**src/rtl/ws2811_pkg.sv**
```systemverilog
// Shared types and defaults for the WS2811 single-pixel receiver.
// Holds the FSM state encoding and width helpers used by ws2811_decoder.
package ws2811_pkg;

    localparam int PIXEL_BITS_DEF = 24;
    localparam int RESET_CLKS_DEF = 2500;

    typedef enum logic [1:0] {
        ST_SYNC = 2'd0,
        ST_IDLE = 2'd1,
        ST_HIGH = 2'd2,
        ST_PASS = 2'd3
    } state_e;

    // The width counter must be able to hold RESET_CLKS itself, where it saturates.
    function automatic int cnt_width(input int reset_clks);
        return $clog2(reset_clks + 1);
    endfunction

endpackage

```
**src/rtl/ws2811_sync.sv**
```systemverilog
// Two-flop synchronizer for the serial line plus rise/fall strobes of the synchronized value.
// Latency: 2 clk to s_o, strobes valid in the cycle s_o changes; no backpressure.
module ws2811_sync (
    input  logic clk_i,
    input  logic rst_n_i,
    input  logic data_i,
    output logic s_o,
    output logic rise_o,
    output logic fall_o
);

    logic meta_q;
    logic sync_q;
    logic prev_q;

    always_ff @(posedge clk_i or negedge rst_n_i) begin
        if (!rst_n_i) begin
            meta_q <= 1'b0;
            sync_q <= 1'b0;
            prev_q <= 1'b0;
        end else begin
            meta_q <= data_i;
            sync_q <= meta_q;
            prev_q <= sync_q;
        end
    end

    assign s_o    = sync_q;
    assign rise_o = sync_q & ~prev_q;
    assign fall_o = ~sync_q & prev_q;

endmodule

```
**src/rtl/ws2811_decoder.sv**
```systemverilog
// One WS2811 pixel: decodes the first PIXEL_BITS after a latch gap, 4 clk from last falling edge to strobe.
// No backpressure; define WS2811_DECODER_FORWARD_EN to forward later bits on dataOUT (3 clk delay).
module ws2811_decoder
    import ws2811_pkg::*;
#(
    parameter int CLK_HZ         = 50_000_000,
    parameter int THRESHOLD_CLKS = 21,
    parameter int MAX_HIGH_CLKS  = 75,
    parameter int RESET_CLKS     = RESET_CLKS_DEF,
    parameter int PIXEL_BITS     = PIXEL_BITS_DEF
) (
    input  logic                  clkIN,
    input  logic                  nResetIN,
    input  logic                  dataIN,
    output logic [PIXEL_BITS-1:0] pixelOUT,
    output logic                  pixelValidOUT,
    output logic                  frameResetOUT,
    output logic                  bitErrorOUT,
    output logic                  dataOUT
);

    localparam int CW = cnt_width(RESET_CLKS);
    localparam int BW = $clog2(PIXEL_BITS + 1);

    localparam logic [CW-1:0] RESET_C = CW'(RESET_CLKS);
    localparam logic [CW-1:0] MAX_C   = CW'(MAX_HIGH_CLKS);
    localparam logic [CW-1:0] THR_C   = CW'(THRESHOLD_CLKS);
    localparam logic [BW-1:0] LAST_B  = BW'(PIXEL_BITS - 1);

    if (CLK_HZ <= 0 || THRESHOLD_CLKS > MAX_HIGH_CLKS || MAX_HIGH_CLKS >= RESET_CLKS) begin : g_param_check
        $error("ws2811_decoder: inconsistent timing parameters");
    end

    logic s;
    logic rise;
    logic fall;

    ws2811_sync u_sync (
        .clk_i   (clkIN),
        .rst_n_i (nResetIN),
        .data_i  (dataIN),
        .s_o     (s),
        .rise_o  (rise),
        .fall_o  (fall)
    );

    state_e                state_q, state_d;
    logic [CW-1:0]         cnt_q, cnt_d;
    logic [BW-1:0]         bits_q, bits_d;
    logic [PIXEL_BITS-1:0] shift_q, shift_d;
    logic [PIXEL_BITS-1:0] pixel_q, pixel_d;
    logic                  done_q, done_d;
    logic                  valid_q;
    logic                  frame_q, frame_d;
    logic                  err_q, err_d;

    logic latch_hit;
    logic too_long;
    logic bit_val;

    // cnt_q equals the number of cycles s has held its current level, so on a
    // fall strobe it is exactly the high width just ended.
    always_comb begin
        if (rise || fall) begin
            cnt_d = CW'(1);
        end else if (cnt_q == RESET_C) begin
            cnt_d = cnt_q;
        end else begin
            cnt_d = cnt_q + CW'(1);
        end
    end

    assign latch_hit = ~s & (cnt_d == RESET_C) & (cnt_q != RESET_C);
    assign too_long  = s & (cnt_d > MAX_C);
    assign bit_val   = (cnt_q >= THR_C);

    always_comb begin
        state_d = state_q;
        bits_d  = bits_q;
        shift_d = shift_q;
        done_d  = 1'b0;
        frame_d = 1'b0;
        err_d   = 1'b0;
        pixel_d = done_q ? shift_q : pixel_q;

        case (state_q)
            ST_SYNC, ST_IDLE, ST_PASS: begin
                if (latch_hit) begin
                    frame_d = 1'b1;
                    bits_d  = '0;
                    shift_d = '0;
                    state_d = ST_IDLE;
                end else if (state_q == ST_IDLE && rise) begin
                    state_d = ST_HIGH;
                end
            end
            ST_HIGH: begin
                if (too_long) begin
                    err_d   = 1'b1;
                    bits_d  = '0;
                    shift_d = '0;
                    state_d = ST_SYNC;
                end else if (fall) begin
                    shift_d = {shift_q[PIXEL_BITS-2:0], bit_val};
                    bits_d  = bits_q + BW'(1);
                    if (bits_q == LAST_B) begin
                        done_d  = 1'b1;
                        state_d = ST_PASS;
                    end else begin
                        state_d = ST_IDLE;
                    end
                end
            end
            default: state_d = ST_SYNC;
        endcase
    end

    always_ff @(posedge clkIN or negedge nResetIN) begin
        if (!nResetIN) begin
            state_q <= ST_SYNC;
            cnt_q   <= '0;
            bits_q  <= '0;
            shift_q <= '0;
            pixel_q <= '0;
            done_q  <= 1'b0;
            valid_q <= 1'b0;
            frame_q <= 1'b0;
            err_q   <= 1'b0;
        end else begin
            state_q <= state_d;
            cnt_q   <= cnt_d;
            bits_q  <= bits_d;
            shift_q <= shift_d;
            pixel_q <= pixel_d;
            done_q  <= done_d;
            valid_q <= done_q;
            frame_q <= frame_d;
            err_q   <= err_d;
        end
    end

    assign pixelOUT      = pixel_q;
    assign pixelValidOUT = valid_q;
    assign frameResetOUT = frame_q;
    assign bitErrorOUT   = err_q;

`ifdef WS2811_DECODER_FORWARD_EN
    logic fwd_q;

    always_ff @(posedge clkIN or negedge nResetIN) begin
        if (!nResetIN) begin
            fwd_q <= 1'b0;
        end else begin
            fwd_q <= (state_q == ST_PASS) & s;
        end
    end

    assign dataOUT = fwd_q;
`else
    assign dataOUT = 1'b0;
`endif

endmodule

```
**config.mk**
```make
export PLATFORM = ihp-sg13g2
export DESIGN_NAME = ws2811_decoder
export DESIGN_NICKNAME = d
export VERILOG_FILES = /design/src/rtl/ws2811_pkg.sv /design/src/rtl/ws2811_sync.sv /design/src/rtl/ws2811_decoder.sv
export SDC_FILE = /design/constraint.sdc
export NUM_CORES = 1
export LEC_CHECK = 0
export BUFFER_PORTS_ARGS = -buffer_cell sg13g2_buf_1
export CORE_MARGIN = 18
export CORE_UTILIZATION = 40
export DETAILED_ROUTE_END_ITERATION = 10
export SYNTH_ARGS = -nofsm -noshare
export SYNTH_HDL_FRONTEND = slang
export SYNTH_HIERARCHICAL = 1
export SYNTH_SLANG_ARGS = --single-unit
```
**constraint.sdc**
```tcl
create_clock -name clkIN -period 2.3 [get_ports clkIN]
set_clock_uncertainty 0.2 [all_clocks]
set_input_delay 0.46 -clock clkIN [delete_from_list [all_inputs] [get_ports clkIN]]
set_output_delay 0.46 -clock clkIN [all_outputs]
set_load 0.01 [all_outputs]
```
**ihp-sg13g2_excerpts/config.mk**
```make
# Some lines of ihp-sg13g2/config.mk
# The design's config.mk overrides what is set with ?=.
export DONT_USE_CELLS += \
sg13g2_lgcp_1 \
sg13g2_sighold \
sg13g2_slgcp_1 \
sg13g2_dfrbp_2
export IO_PLACER_V ?= Metal2
export IO_PLACER_H ?= Metal3
export MIN_ROUTING_LAYER    ?= Metal2
export MAX_ROUTING_LAYER    ?= Metal5
```
**ihp-sg13g2_excerpts/tech.lef**
```lef
# Some lines of ihp-sg13g2/lef/sg13g2_tech.lef
LAYER Metal1
  TYPE ROUTING ;
  DIRECTION HORIZONTAL ;
  PITCH 0.42 ;
  WIDTH 0.16 ;
END Metal1
LAYER Metal2
  TYPE ROUTING ;
  DIRECTION VERTICAL ;
  PITCH 0.48 ;
  WIDTH 0.20 ;
END Metal2
LAYER Metal3
  TYPE ROUTING ;
  DIRECTION HORIZONTAL ;
  PITCH 0.42 ;
  WIDTH 0.20 ;
END Metal3
LAYER Metal4
  TYPE ROUTING ;
  DIRECTION VERTICAL ;
  PITCH 0.48 ;
  WIDTH 0.20 ;
END Metal4
LAYER Metal5
  TYPE ROUTING ;
  DIRECTION HORIZONTAL ;
  PITCH 0.42 ;
  WIDTH 0.20 ;
END Metal5
# Some lines of ihp-sg13g2/lef/sg13g2_stdcell.lef
SITE CoreSite
  CLASS CORE ;
  SIZE 0.48 BY 3.78 ;
END CoreSite
```
**ihp-sg13g2_excerpts/setRC.tcl**
```tcl
# Some lines of ihp-sg13g2/setRC.tcl
# kohm/um and pF/um, for estimates until the routed wires are extracted.
set_layer_rc -layer Metal2 -resistance 2.53519E-03 -capacitance 1.69121E-04
set_layer_rc -layer Metal3 -resistance 1.54329E-03 -capacitance 1.82832E-04
set_layer_rc -layer Metal4 -resistance 6.31424E-04 -capacitance 1.66454E-04
set_layer_rc -layer Metal5 -resistance 6.84051E-04 -capacitance 8.57431E-05
set_wire_rc -signal -resistance 2.07259E-03 -capacitance 1.73072E-04
set_wire_rc -clock -resistance 2.48603E-03 -capacitance 1.44812E-04
```
**ihp-sg13g2_excerpts/cells.lib**
```liberty
/* Parts of the Liberty data used for synthesis and timing (excerpt, values as in the source). It
   holds, for a selection of cell families, the type with the most instances after synthesis of the
   first run. Some cells of the worst setup path after layout of the first run are included. Delay
   tables are given for some arcs of that path, cut to the rows and columns near its slews and
   loads. Of an arc's conditions, only those that set its delay on the path are kept. Everything
   else is left out. */
/* ihp-sg13g2/lib/sg13g2_stdcell_typ_1p20V_25C.lib */
library (sg13g2_stdcell_typ_1p20V_25C) {
  delay_model : table_lookup;
  capacitive_load_unit (1,pf);
  leakage_power_unit : "1pW";
  time_unit : "1ns";
  voltage_unit : "1V";
  nom_temperature : 25;
  nom_voltage : 1.2;
  operating_conditions (sg13g2_stdcell_typ_1p20V_25C) {
    process : 1;
    temperature : 25;
    voltage : 1.2;
  }
  lu_table_template (TIMING_DELAY_7x7ds1) {
    variable_1 : input_net_transition;
    variable_2 : total_output_net_capacitance;
  }
  cell (sg13g2_a22oi_1) {
    area : 10.8486;
    pin (Y) {
      direction : "output";
      function : "!((A1*A2)+(B1*B2))";
      timing () {
        related_pin : "A1";
        timing_sense : negative_unate;
        timing_type : combinational;
        when : "(A2 * B1)";
        cell_rise (TIMING_DELAY_7x7ds1) {
          index_1 ("0.0186, 0.0966, 0.174");
          index_2 ("0.0234, 0.039, 0.0648");
          values ( \
            "0.18555, 0.275741, 0.42466", \
            "0.218856, 0.30942, 0.458536", \
            "0.246579, 0.337953, 0.48735" \
          );
        }
      }
    }
    pin (A1) {
      direction : "input";
      capacitance : 0.00310361;
    }
    pin (A2) {
      direction : "input";
      capacitance : 0.00309569;
    }
    pin (B1) {
      direction : "input";
      capacitance : 0.00303787;
    }
    pin (B2) {
      direction : "input";
      capacitance : 0.00301539;
    }
  }
  cell (sg13g2_dfrbpq_1) {
    area : 48.9888;
    cell_leakage_power : 510.516;
    pin (Q) {
      direction : "output";
      function : "IQ";
    }
    pin (CLK) {
      direction : "input";
      capacitance : 0.00276968;
    }
    pin (D) {
      direction : "input";
      capacitance : 0.00141962;
    }
    pin (RESET_B) {
      direction : "input";
      capacitance : 0.00508666;
    }
    ff (IQ,IQN) {
      clear : "RESET_B'";
      clocked_on : "CLK";
      next_state : "D";
    }
  }
  cell (sg13g2_inv_1) {
    area : 5.4432;
    cell_leakage_power : 63.0032;
    pin (Y) {
      direction : "output";
      function : "!(A)";
    }
    pin (A) {
      direction : "input";
      capacitance : 0.00286745;
    }
  }
  cell (sg13g2_nand2_1) {
    area : 7.2576;
    cell_leakage_power : 81.2456;
    pin (Y) {
      direction : "output";
      function : "!(A*B)";
    }
    pin (A) {
      direction : "input";
      capacitance : 0.00288593;
    }
    pin (B) {
      direction : "input";
      capacitance : 0.00297812;
    }
  }
  cell (sg13g2_nand3_1) {
    area : 9.072;
    pin (Y) {
      direction : "output";
      function : "!(A*B*C)";
      timing () {
        related_pin : "C";
        timing_sense : negative_unate;
        timing_type : combinational;
        cell_fall (TIMING_DELAY_7x7ds1) {
          index_1 ("0.0186, 0.0966");
          index_2 ("0.001, 0.0234");
          values ( \
            "0.0571511, 0.192513", \
            "0.0828929, 0.223763" \
          );
        }
      }
    }
    pin (A) {
      direction : "input";
      capacitance : 0.00287977;
    }
    pin (B) {
      direction : "input";
      capacitance : 0.00300949;
    }
    pin (C) {
      direction : "input";
      capacitance : 0.00297917;
    }
  }
  cell (sg13g2_o21ai_1) {
    area : 9.072;
    cell_leakage_power : 126.64;
    pin (Y) {
      direction : "output";
      function : "!((A1+A2)*B1)";
      timing () {
        related_pin : "A2";
        timing_sense : negative_unate;
        timing_type : combinational;
        cell_fall (TIMING_DELAY_7x7ds1) {
          index_1 ("0.0186, 0.0966, 0.174");
          index_2 ("0.001, 0.0234");
          values ( \
            "0.0393224, 0.133673", \
            "0.0625656, 0.168741", \
            "0.0752713, 0.197652" \
          );
        }
      }
    }
    pin (A1) {
      direction : "input";
      capacitance : 0.00337155;
    }
    pin (A2) {
      direction : "input";
      capacitance : 0.0033406;
    }
    pin (B1) {
      direction : "input";
      capacitance : 0.00320963;
    }
  }
  cell (sg13g2_or4_1) {
    area : 14.5152;
    pin (X) {
      direction : "output";
      function : "(A+B+C+D)";
      timing () {
        related_pin : "A";
        timing_sense : positive_unate;
        timing_type : combinational;
        cell_fall (TIMING_DELAY_7x7ds1) {
          index_1 ("0.0186, 0.0966, 0.174");
          index_2 ("0.0234, 0.039");
          values ( \
            "0.273292, 0.314355", \
            "0.299456, 0.341238", \
            "0.318971, 0.360401" \
          );
        }
      }
    }
    pin (A) {
      direction : "input";
      capacitance : 0.00258785;
    }
    pin (B) {
      direction : "input";
      capacitance : 0.00249715;
    }
    pin (C) {
      direction : "input";
      capacitance : 0.00246439;
    }
    pin (D) {
      direction : "input";
      capacitance : 0.00238229;
    }
  }
}
```
After elaboration in Yosys (flattened, before gate mapping)
Index checks and enable logic that the tools add are counted.
W data, S select, Z words.
- flip-flop bits (word level): 74
- input bits: 3
- output and inout bits: 28
- logic and storage cells: 63
- add/subtract/negate cells: 2
- $lt $le $gt $ge: 2
- eq/ne operators: 10
- mux-type cells: 24
- bitwise operators: 7
- reduce and logical (&&, ||, !) cells: 6
- operators with widths (operator ; count):
    $mux W24 ; 3
    $pmux W24 S2 ; 1
    $eq A12 B12 Y1 const B ; 2
    $mux W12 ; 2
    $mux W5 ; 3
    $add A12 B1 Y12 const B ; 1
    $ge A12 B5 Y1 const B ; 1
    $gt A12 B7 Y1 const B ; 1
    $ne A12 B12 Y1 const B ; 1
    $mux W2 ; 5
    $pmux W5 S2 ; 1
    $mux W1 ; 8
    $ne A3 B3 Y1 const B ; 2
    $add A5 B1 Y5 const B ; 1
    $and A1 B1 Y1 ; 5
    $eq A5 B5 Y1 const B ; 1
    $eq A2 B2 Y1 const B ; 2
    $pmux W2 S2 ; 1
    $reduce_and A2 Y1 ; 2
    $reduce_or A3 Y1 ; 1
    $eq A2 B1 Y1 const B ; 1
    $logic_not A2 Y1 ; 1
    $ne A2 B2 Y1 const B ; 1
    $not A1 Y1 ; 2
    other kinds (2) ; 2

Longest topological paths before layout
Gate-level depths: netlist of the first run.
- depth in word-level cells: 9
- depth in mapped cells: 10
- gate-level depth less buffers: 7

Cells and area by module
Netlist of the first run, hierarchy kept.
- by module, submodules not included (module ; times used ; cells an instance ; area each (um^2) ; sequential area each (um^2)):
    ws2811_decoder ; 1 ; 292 ; 5649.9 ; 3478.2
    ws2811_sync ; 1 ; 5 ; 165.1 ; 147.0

Least setup slack after synthesis of the first run
No wires, ideal clock.
- kind: flip-flop to flip-flop
- start point: reg cnt_q[2]
- end point: reg shift_q[0]
- setup time: 0.122 ns
- data arrival time: 1.378 ns
- data required time: 1.978 ns
- slack: 0.600 ns
- cell stages (with the launch flop): 10
- buffers on the path: 3
- clock period less this slack: 1.700 ns
- cell sequence: dfrbpq_1 -> and4_2 -> nand3_1 -> xor2_1 -> or4_1 -> buf_4 -> a22oi_1 -> buf_4 -> buf_8 -> o21ai_1
- longest elaborated chain between the ends: 8
- elaborated cells on any way between the ends: 17
- classes of those cells: 1 x add/sub; 2 x order compare; 5 x eq/ne; 5 x mux; 3 x bitwise; 1 x reduce/logical
- RTL lines (element ; RTL line ; source):
    start: declaration ; ws2811_decoder.sv:48 ; logic [CW-1:0] cnt_q, cnt_d;
    start signal: assignment ; ws2811_decoder.sv:131 ; cnt_q <= cnt_d;
    parallel branches: the longest is 8 deep, another holds $add A12 B1 Y12 ; -- ;
    end signal: assignment ; ws2811_decoder.sv:133 ; shift_q <= shift_d;
    end: declaration ; ws2811_decoder.sv:50 ; logic [PIXEL_BITS-1:0] shift_q, shift_d;
Several ways; the timed one is not identified. The select of a mux whose other input is x is not followed.
A chain may end at the register's enable or synchronous reset.

Final worst setup path of the first run
- start point: reg cnt_q[2]
- end point: reg shift_q[22]
Same word-level chain as after synthesis.

Use of the excerpt's cells after synthesis of the first run
- instances and area (library cell ; count ; area (um^2)):
    dfrbpq_1 ; 74 ; 3625.2
    o21ai_1 ; 37 ; 335.7
    nand2_1 ; 37 ; 268.5
    inv_1 ; 35 ; 190.5
    nand3_1 ; 6 ; 54.4
    a22oi_1 ; 3 ; 32.5
    or4_1 ; 1 ; 14.5
    types not in the excerpt (23) ; 104 ; 1293.7
    total ; 297 ; 5815.0

Slew, load and delay along the final worst setup path of the first run
Loads are pin plus wire capacitance. Wire resistance can move a delay away from a plain table lookup.
- kind: flip-flop to flip-flop
- clock arrival at the launching flip-flop: 0.3316 ns
- arc by arc (library cell ; arc ; transitions ; input wire delay (ns) ; input transition (ns) ; fanout ; load capacitance (pF) ; arc delay (ns) ; output arrival (ns)):
    dfrbpq_1 ; CLK -> Q ; rise -> rise ; 0.0000 ; 0.0328 ; 8 ; 0.0342 ; 0.2584 ; 0.5900
    and4_2 ; C -> X ; rise -> rise ; 0.0002 ; 0.1439 ; 4 ; 0.0184 ; 0.2453 ; 0.8355
    nand3_1 ; C -> Y ; rise -> fall ; 0.0002 ; 0.0712 ; 4 ; 0.0192 ; 0.1876 ; 1.0233
    xor2_1 ; B -> X ; fall -> fall ; 0.0002 ; 0.1896 ; 2 ; 0.0074 ; 0.1548 ; 1.1782
    or4_1 ; A -> X ; fall -> fall ; 0.0001 ; 0.0880 ; 7 ; 0.0282 ; 0.3092 ; 1.4875
    a22oi_1 ; A1 -> Y ; fall -> rise ; 0.0004 ; 0.1179 ; 7 ; 0.0316 ; 0.2740 ; 1.7618
    buf_1 ; A -> X ; rise -> rise ; 0.0005 ; 0.2913 ; 8 ; 0.0361 ; 0.2299 ; 1.9923
    o21ai_1 ; A2 -> Y ; rise -> fall ; 0.0003 ; 0.1536 ; 1 ; 0.0034 ; 0.0844 ; 2.0771
- data arrival time: 2.0771 ns
- data required time: 2.3103 ns
- slack: 0.2332 ns

==> results of run 1 <==
[report_power, final]
part / internal (uW) / switching [uW] / total [uW]
Sequential: 1760 / 15.3 / 1770
Clock: 531 / 325 / 856
Combinational: 18.0 / 33.3 / 51.4
Total: 2310 / 373 / 2680
[placed cells by master (no fill, tap or decap), drive strengths merged]
| master | count |
|---|---|
| dfrbpq | 74 |
| buf | 68 |
| inv | 41 |
| nand2 | 38 |
| o21ai | 37 |
| mux2 | 25 |
| nor2 | 22 |
| nand3 | 6 |
| xnor2 | 6 |
| xor2 | 5 |
| nor3 | 5 |
| nor2b | 4 |
| a21oi | 4 |
| nor4 | 4 |
| or2 | 3 |
| nand4 | 3 |
| a22oi | 3 |
| and4 | 2 |
| and2 | 2 |
| nand3b | 2 |
| dlygate4sd3 | 2 |
| or4 | 1 |
| and3 | 1 |
| a221oi | 1 |
| nand2b | 1 |
| tielo | 1 |
[critical path, cell delays in order (launching register included)]
cell,delay [ns]
dfrbpq_1,0.26
and4_2,0.25
nand3_1,0.19
xor2_1,0.15
or4_1,0.31
a22oi_1,0.27
buf_1,0.23
o21ai_1,0.08
[routing by layer]
metal   share of wire  vias to the layer above  GRT usage
Metal2           0.55                      900     0.1211
Metal5              0                        -          0
Metal3           0.44                       12    0.07648
Metal4         0.0073                        0          0
Metal1              -                     1161          -
[metrics by stage]
| stage | instances | setup WS (ns) | hold slack (ns) | area, um^2 |
|---|---|---|---|---|
| floorplan | 297 | 0.6005 | -0.01642 | 5815 |
| global placement | 336 | 0.3121 | -0.01448 | 6035 |
| detailed placement | 336 | 0.2436 | -0.01394 | 6035 |
| CTS | 361 | 0.2304 | 0.07607 | 6492 |
| global route | 361 | 0.07197 | 0.08995 | 6492 |
| finish | 361 | 0.2332 | 0.07731 | 6492 |
[kinds of logic after synthesis]
logic type | synth area share
simple gates | 0.1392
mux | 0.07800
xor+xnor | 0.02746
compound gates | 0.07206
buf+inv | 0.05866
flops | 0.6234
other cells | 0.001248
[state kept, by name, indices dropped and copies added, names as in the netlist]
| register | flops |
|---|---|
| shift_q | 24 |
| bits_q | 5 |
| u_sync/prev_q | 1 |
| bitErrorOUT | 1 |
| cnt_q | 12 |
| state_q | 2 |
| done_q | 1 |
| pixelValidOUT | 1 |
| pixelOUT | 24 |
| u_sync/meta_q | 1 |
| u_sync/s_o | 1 |
| frameResetOUT | 1 |
[what timing repair did]
action,4_1_cts,5_1_grt
endpoints found under the hold margin,2,0
hold buffers,2,0
endpoints found under the setup margin,0,0
[cell type report]
type	instances	area [um^2]	area share
sequential	74	3625	0.5584
tie	1	7.258	0.001118
inverter	35	190.5	0.02935
timing repair buffer	53	402.8	0.06205
multi-input combinational	175	1842	0.2837
clock buffer	17	391.9	0.06037
clock inverter	6	32.66	0.005031
[how the worst max path moves through the flow]
stage / slack [ns] / cells after the start / startpoint / endpoint
6_report: 0.23 / 7 / cnt_q[2]$_DFF_PN0_ / shift_q[22]$_DFFE_PN0P_
5_1_grt: 0.07 / 7 / cnt_q[2]$_DFF_PN0_ / shift_q[23]$_DFFE_PN0P_
3_5_place_dp: 0.24 / 7 / cnt_q[2]$_DFF_PN0_ / shift_q[22]$_DFFE_PN0P_
2_1_floorplan: 0.60 / 9 / cnt_q[2]$_DFF_PN0_ / shift_q[0]$_DFFE_PN0P_
3_3_place_gp: 0.31 / 7 / cnt_q[2]$_DFF_PN0_ / shift_q[16]$_DFFE_PN0P_
4_1_cts: 0.23 / 7 / cnt_q[2]$_DFF_PN0_ / shift_q[22]$_DFFE_PN0P_
==> flow_metrics.env, run 1 <==
export IMPL_min_path_cells=0
export IMPL_grt_pass1_wl_um=13180
export IMPL_drt_pass1_iterations=4
export IMPL_antenna_found_initial=0
export IMPL_grt_usage=0.04816
export IMPL_cts_resized=0
export IMPL_ys_ff_latch=74
export IMPL_cts_buffers=17
export IMPL_fmax_mhz=483.9
export IMPL_dr_wl_metal3_um=3462
export IMPL_insertedDiodeCount=0
export IMPL_synth_area_um2=5815
export IMPL_clock_latency_ns=0.33
export IMPL_synthTopCellsByCount="dfrbpq_1, nand2_1, o21ai_1"
export IMPL_critical_path_class="reg -> reg"
export IMPL_drt_iter0_markers=79
export IMPL_grt_pass1_vias=2193
export IMPL_total_power_uw=2680
export IMPL_synth_area_leaders="dfrbpq_1, mux2_1, o21ai_1"
export IMPL_r2r_cells=7
export IMPL_die_x_um=156.6
export IMPL_yosys_cell_types_count=30
export IMPL_hold_viol=0
export IMPL_arrival_ns=2.08
export IMPL_rsz0062_at_grt="false"
export IMPL_synth_top_area_share=0.6234
export IMPL_status="finished with violations"
export IMPL_tap_cells=0
export IMPL_min_period_over_period=0.8986
export IMPL_post_route_drc_count=0
export IMPL_synth_flop_cell="dfrbpq_1"
export IMPL_holdPathEnd="u_sync/prev_q$_DFF_PN0_"
export IMPL_yosysWarnings=4
export IMPL_clock_sinks=74
export IMPL_avgSynthCellArea_um2=19.58
export IMPL_clkTransAtPathRegs_ns=0.03
export IMPL_htree_levels=4
export IMPL_endpoint_kind="flop"
export IMPL_fin_nets=360
export IMPL_rows=31
export IMPL_ant_nets=0
export IMPL_vias=2073
export IMPL_required_ns=2.31
export IMPL_num_fill_cells=823
export IMPL_regToRegSetupSlack_ns=0.23
export IMPL_cts_root_buf="buf_4"
export IMPL_fin_crit_ns=2.067
export IMPL_routed_via_density=5.742
export IMPL_dpl_hpwl_um=5965
export IMPL_slew_violations=0
export IMPL_io_pins=31
export IMPL_yosysTopAreaCell="dfrbpq_1"
export IMPL_die_area_um2=24520
export IMPL_syn2layout_area_growth_pct=11.64
export IMPL_overflow=0
export IMPL_hp_class="reg -> reg"
export IMPL_wl_per_cell_um=21.70
export IMPL_tns_ns=0
export IMPL_violations="max-fanout violations"
export IMPL_postLayoutCoreUtil=0.4617
export IMPL_core_area_um2=14060
export IMPL_ys_seq_area_frac=0.6234
export IMPL_wl_um=7833
export IMPL_power_leakage_uw=0.5033
export IMPL_gp_congestion=0.4487
export IMPL_slew_headroom=0.8838
export IMPL_cts_setup_buffers=0
export IMPL_min_from="u_sync/s_o$_DFF_PN0_"
export IMPL_start_util=0.4135
export IMPL_die_y_um=156.6
export IMPL_drv_fanout=1
export IMPL_wl_metal2_um=4314
export IMPL_r2r_start="cnt_q[2]$_DFF_PN0_"
export IMPL_cap_violations=0
export IMPL_setup_viol=0
export IMPL_syn_inst=297
export IMPL_worst_pin_slew_ns=0.2913
export IMPL_start_kind="flop"
export IMPL_p_per_area_nw_per_um2=412.8
export IMPL_numPortBuffers=29
export IMPL_vdd_ir_drop_max_uv=3988
export IMPL_ctsLongestPathBuffers=2
export IMPL_crit_fanout=8
export IMPL_r2r_end="shift_q[22]$_DFFE_PN0P_"
export IMPL_wl_metal4_um=57
export IMPL_grt_max_degree=17
export IMPL_drive_gt1_frac=0.06094
export IMPL_syn_nets=300
export IMPL_synth_most_common_cell="dfrbpq_1"
export IMPL_tritoncts="built"
No activity file was read; power rests on OpenSTA's default activity.
==> run 2: changes to the inputs <==
Settings changed: CELL_PAD_IN_SITES_DETAIL_PLACEMENT set to 0, CELL_PAD_IN_SITES_GLOBAL_PLACEMENT set to 2, PLACE_DENSITY_LB_ADDON set to 0.1.
==> run 2 against run 1 <==
Effect of this change: sequential share of layout area is 0.28 points lower; sequential power hardly changed; largest cell class unchanged; die area is the same; maximum frequency grew 0.92%; the run still ends with max-fanout violations unresolved; wire length grew 8.8%; clock power is 2.3% higher; worst hold slack worse by 0.0056 ns; non-clock buffer count increased by 4; register-to-register slack improved by 0.02 ns; critical path depth did not move.
==> flow_metrics.env, run 2 (synthesis gave the netlist of run 1 again) <==
export IMPL_status="finished with violations"
export IMPL_violations="max-fanout violations"
export IMPL_rsz0062_at_grt="false"
export IMPL_fin_nets=364
export IMPL_dpl_hpwl_um=6145
export IMPL_routed_via_density=5.740
export IMPL_cts_root_buf="buf_4"
export IMPL_power_leakage_uw=0.4996
export IMPL_path_cells="and4_2 -> nand3_1 -> xor2_1 -> or4_1 -> a22oi_1 -> buf_2 -> o21ai_1"
export IMPL_syn2layout_area_growth_pct=12.20
export IMPL_critical_path_class="reg -> reg"
export IMPL_fmax_mhz=488.3
export IMPL_fin_crit_ns=2.048
export IMPL_hp_class="reg -> reg"
export IMPL_cts_resized=0
export IMPL_wl_um=8520
export IMPL_min_period_over_period=0.8904
export IMPL_layout_common_cells="dfrbpq_1, buf_1, inv_1"
export IMPL_die_x_um=156.6
export IMPL_grt_pass1_wl_um=14140
export IMPL_ant_nets=0
export IMPL_grt_pass1_vias=2345
export IMPL_tns_ns=0
export IMPL_hold_slack_ns=0.07166
export IMPL_htree_levels=4
export IMPL_core_area_um2=14060
export IMPL_grt_busiest_layer="Metal2"
export IMPL_die_area_um2=24520
export IMPL_crit_fanout=8
export IMPL_wl_per_cell_um=23.34
export IMPL_critPathMaxStageDelay_ns=0.31
export IMPL_cap_violations=0
export IMPL_arrival_ns=2.06
export IMPL_pwr_share_clk=0.324
export IMPL_seqPwrFrac=0.656
export IMPL_regToRegSetupSlack_ns=0.25
export IMPL_grt_usage=0.05169
export IMPL_tritoncts="built"
export IMPL_slowest_stage="or4_1"
export IMPL_slew_violations=0
export IMPL_drv_fanout=1
export IMPL_mostFrequentLayoutCell="dfrbpq_1"
export IMPL_setup_viol=0
export IMPL_p_per_area_nw_per_um2=414.1
export IMPL_vdd_ir_drop_max_uv=5301
export IMPL_worst_pin_slew_ns=0.3240
export IMPL_grt_max_degree=17
export IMPL_p_sw_uw=395.6
export IMPL_swShare=0.1464
export IMPL_slew_headroom=0.8708
export IMPL_endpoint_kind="flop"
export IMPL_drt_iter0_markers=78
export IMPL_post_route_drc_count=0
export IMPL_use_metal4=0
export IMPL_vias=2095
export IMPL_drt_pass1_iterations=6
export IMPL_grtUsagemetal2=0.1208
export IMPL_required_ns=2.31
export IMPL_io_pins=31
export IMPL_die_y_um=156.6
export IMPL_ctsLongestPathBuffers=2
export IMPL_clkTransAtPathRegs_ns=0.03
export IMPL_hold_viol=0
export IMPL_overflow=0
export IMPL_numPortBuffers=29
export IMPL_clock_latency_ns=0.33
export IMPL_clock_sinks=74
export IMPL_finish_instance_area_um2=6525
export IMPL_insertedDiodeCount=0
export IMPL_rows=31
export IMPL_drive_gt1_frac=0.06575
export IMPL_tap_cells=0
export IMPL_detailed_place_area_um2=6067
export IMPL_intPower_uw=2306
export IMPL_combPwrFrac=0.020
export IMPL_gp_congestion=0.4594
export IMPL_antenna_found_initial=0
export IMPL_grt_use_metal3=0.08922
export IMPL_cts_buffers=17
export IMPL_start_kind="flop"
export IMPL_start_util=0.4135
## run 2: cell types whose count changed in the layout (fill, tap and decap cells not counted), sizes merged
cell | before | now
buf | 68 | 72
## run 2: final timing paths
path                                           start                       to  cells after the start
worst max-delay path              cnt_q[2]$_DFF_PN0_  shift_q[17]$_DFFE_PN0P_                      7
worst min-delay path            u_sync/s_o$_DFF_PN0_  u_sync/prev_q$_DFF_PN0_                      0
worst max register to register    cnt_q[2]$_DFF_PN0_  shift_q[17]$_DFFE_PN0P_                      7
worst min register to register  u_sync/s_o$_DFF_PN0_  u_sync/prev_q$_DFF_PN0_                      0
max in group asynchronous                   nResetIN       cnt_q[3]$_DFF_PN0_                      3
min in group asynchronous                   nResetIN       cnt_q[4]$_DFF_PN0_                      1
## run 2: through the flow
step / power, uW / setup slack [ns] / instances / util
after floorplan: 1816 / 0.6005 / 297 / -
after global placement: 1842 / 0.3255 / 340 / 0.4315
final: 2702 / 0.2522 / 365 / 0.4640
after CTS: 2731 / 0.2215 / 365 / 0.4640
after global routing: 2791 / 0.04713 / 365 / 0.4640
after detailed placement: 1842 / 0.2499 / 340 / 0.4315
## run 2: timing repair
item / in CTS / in global routing
setup buffers: 0 / 0
hold buffers: 2 / 0
endpoints found under the hold margin: 2 / 0
## run 2: per-layer routing
layer / part of all wire / wire length (um)
Metal2: 0.52 / 4390
Metal3: 0.47 / 4017
Metal4: 0.013 / 112
Metal5: 0 / 0
## run 2: critical path: cells and delay by family (launching register included)
kind	cells	cell delay [ns]
and+or+nand+nor	3	0.75
DFF	1	0.26
xor gates and xnor gates	1	0.15
AOI/OAI and AO/OA	2	0.34
buffers and inverters	1	0.21
## run 2: power by group through the flow
stage          Clock [uW]  Combinational [uW]  Sequential (uW)
2_1_floorplan           0                30.3             1790
3_3_place_gp            0                53.3             1790
3_5_place_dp            0                52.4             1790
4_1_cts               905                55.2             1770
5_1_grt               958                61.5             1770
6_report              876                53.7             1770
## run 2: final cells by class
cell class	instances	area, um^2
sequential	74	3625
fill	829	7537
tie	1	7.258
clock buffer	17	391.9
timing repair buffer	57	435.5
clock inverter	6	32.66
multi-input combinational	175	1842
inverter	35	190.5
==> run 3: changes to the inputs <==
Settings changed: ABC_AREA set to 1.
==> run 3 against run 2 <==
Effect of this change: the run still ends with max-fanout violations unresolved; largest power group unchanged; synthesized cell count up 8.4%; worst hold slack worse by 0.014 ns; critical path type unchanged; sequential power about the same.
==> flow_metrics.env, run 3 <==
export IMPL_status="finished with violations"
export IMPL_violations="max-fanout violations"
export IMPL_die_area_um2=25030
export IMPL_worst_pin_slew_ns=0.2630
export IMPL_swShare=0.1449
export IMPL_hold_viol=0
export IMPL_p_sw_uw=389.7
export IMPL_syn_nets=325
export IMPL_drive_gt1_frac=0.1086
export IMPL_r2r_end="shift_q[21]$_DFFE_PN0P_"
export IMPL_grt_max_degree=17
export IMPL_syn2layout_area_growth_pct=14.49
export IMPL_tap_cells=0
export IMPL_synth_area_um2=5975
export IMPL_path_depth=15
export IMPL_ant_nets=0
export IMPL_core_area_um2=14750
export IMPL_tritoncts="built"
export IMPL_crit_end="shift_q[21]$_DFFE_PN0P_"
export IMPL_power_leakage_uw=0.5248
export IMPL_clkTransAtPathRegs_ns=0.03
export IMPL_start_util=0.4051
export IMPL_wl_um=9373
export IMPL_fin_nets=404
export IMPL_cap_violations=0
export IMPL_critical_path_class="reg -> reg"
export IMPL_ctsLongestPathBuffers=2
export IMPL_wl_per_cell_um=23.14
export IMPL_overflow=0
export IMPL_path_cells="nand2_2 -> nor3_2 -> nand4_1 -> buf_4 -> nor2_2 -> nand3_1 -> nand2_1 -> nor2b_1 -> nor2b_2 -> nand3_1 -> nand2_2 -> buf_1 -> buf_1 -> nand4_1 -> nand2_1"
export IMPL_die_y_um=158.2
export IMPL_ys_ff_latch=74
export IMPL_routed_via_density=5.751
export IMPL_post_route_drc_count=0
export IMPL_antenna_found_initial=0
export IMPL_slew_headroom=0.8951
export IMPL_intPower_uw=2299
export IMPL_synth_area_leaders="dfrbpq_1, nand2_1, mux2_1"
export IMPL_layout_common_cells="nand2_1, dfrbpq_1, buf_1"
export IMPL_fin_crit_ns=2.070
export IMPL_htree_levels=4
export IMPL_tns_ns=0
export IMPL_hp_class="reg -> reg"
export IMPL_hold_slack_ns=0.05775
export IMPL_synthTopCellsByCount="dfrbpq_1, nand2_1, nand4_1"
export IMPL_yosysWarnings=4
export IMPL_vdd_ir_drop_max_uv=7590
export IMPL_regToRegSetupSlack_ns=0.23
export IMPL_synth_top_area_share=0.6067
export IMPL_slowest_stage="dfrbpq_1"
export IMPL_syn_inst=322
export IMPL_num_fill_cells=881
export IMPL_required_ns=2.31
export IMPL_start_kind="flop"
export IMPL_seqPwrFrac=0.653
export IMPL_pwr_share_clk=0.325
export IMPL_synth_flop_cell="dfrbpq_1"
export IMPL_critPathLaunch="cnt_q[0]$_DFF_PN0_"
export IMPL_clock_latency_ns=0.33
export IMPL_cts_root_buf="buf_4"
export IMPL_r2r_start="cnt_q[0]$_DFF_PN0_"
export IMPL_yosys_cell_types_count=25
export IMPL_avgSynthCellArea_um2=18.56
export IMPL_min_period_over_period=0.9000
export IMPL_die_x_um=158.2
export IMPL_rsz0062_at_grt="false"
export IMPL_min_path_cells=0
export IMPL_endpoint_kind="flop"
export IMPL_cts_buffers=17
export IMPL_numPortBuffers=29
export IMPL_crit_fanout=7
export IMPL_setup_viol=0
export IMPL_r2r_cells=15
export IMPL_ys_seq_area_frac=0.6067
export IMPL_io_pins=31
export IMPL_vias=2329
export IMPL_dpl_hpwl_um=6941
export IMPL_drv_fanout=1
export IMPL_slew_violations=0
export IMPL_grt_pass1_wl_um=15570
export IMPL_combPwrFrac=0.022
export IMPL_gp_congestion=0.4621
export IMPL_drt_iter0_markers=127
export IMPL_crit_buf_inv=3
export IMPL_clock_sinks=74
export IMPL_grt_usage=0.05587
export IMPL_yosysTopAreaCell="dfrbpq_1"
export IMPL_rows=32
export IMPL_drt_pass1_iterations=4
export IMPL_grt_pass1_vias=2531
export IMPL_p_per_area_nw_per_um2=393.1
export IMPL_arrival_ns=2.08
export IMPL_cpLargestDelayFamily="simple AND/OR/NAND/NOR gates"
export IMPL_critPathMaxStageDelay_ns=0.20
export IMPL_fmax_mhz=483.1
export IMPL_insertedDiodeCount=0
run 3: changes by cell type in the layout (fill, tap and decap cells not counted), moves of 8 or more:
cell and change:
buf_1 +13, nor2_1 -8, nand4_1 +29, o21ai_1 -34, nand2_1 +37, nand3_1 +11, inv_1 -12, nand2_2 +12
run 3: worst min path at each step:
| stage | from | to | slack, ns |
|---|---|---|---|
| 2_1_floorplan | u_sync/meta_q$_DFF_PN0_ | u_sync/s_o$_DFF_PN0_ | -0.02 |
| 3_3_place_gp | u_sync/meta_q$_DFF_PN0_ | u_sync/s_o$_DFF_PN0_ | -0.01 |
| 3_5_place_dp | u_sync/meta_q$_DFF_PN0_ | u_sync/s_o$_DFF_PN0_ | -0.01 |
| 4_1_cts | u_sync/s_o$_DFF_PN0_ | u_sync/prev_q$_DFF_PN0_ | 0.06 |
| 5_1_grt | u_sync/s_o$_DFF_PN0_ | u_sync/prev_q$_DFF_PN0_ | 0.08 |
| 6_report | u_sync/s_o$_DFF_PN0_ | u_sync/prev_q$_DFF_PN0_ | 0.06 |
run 3: cells by family after synthesis:
group / share of synthesized area
AND/OR/NAND/NOR: 0.2530
flip-flops: 0.6067
buffers and inverters: 0.04737
multiplexers: 0.07288
AO/OA/AOI/OAI: 0.009110
XOR/XNOR: 0.009718
other: 0.001215
run 3: power by group through the flow:
| stage | logic [uW] | registers [uW] | clock network, uW |
|---|---|---|---|
| after floorplan | 24.2 | 1770 | 0 |
| after global placement | 58.4 | 1770 | 0 |
| after detailed placement | 57.5 | 1770 | 0 |
| after CTS | 59.8 | 1750 | 897 |
| after global routing | 67.1 | 1750 | 953 |
| final | 58.5 | 1760 | 875 |
run 3: layout make-up:
cell class	count	area, um^2	share of cell area
Clock buffer	17	391.9	0.05729
Inverter	26	147.0	0.02149
Timing Repair Buffer	74	577.0	0.08435
Tie cell	1	7.258	0.001061
Multi-Input combinational cell	207	2059	0.3011
Clock inverter	6	32.66	0.004775
Sequential cell	74	3625	0.5300
run 3: per-layer routing:
layer	vias to the layer above	global-route usage	routed length, um
Metal1	1293	-	-
Metal2	1015	0.1392	5157
Metal3	21	0.08975	4143
Metal4	0	0	72
Metal5	-	0	0
run 3: repair_timing:
action	in CTS	in global routing
setup buffers	0	1
hold buffers	2	0
hold endpoints to repair	2	0
resized for setup	0	1
endpoints found under the setup margin	0	23
run 3: stage by stage:
stage / std cells / total power [uW] / instance area (um^2) / worst slack [ns] / util
after detailed placement: 379 / 1831 / 6367 / 0.1477 / 0.4317
after floorplan: 322 / 1798 / 5975 / 0.4213 / -
after global routing: 405 / 2774 / 6840 / 0.01409 / 0.4638
after CTS: 404 / 2712 / 6824 / 0.1450 / 0.4627
final: 405 / 2689 / 6840 / 0.2300 / 0.4638
after global placement: 379 / 1831 / 6367 / 0.1427 / 0.4317
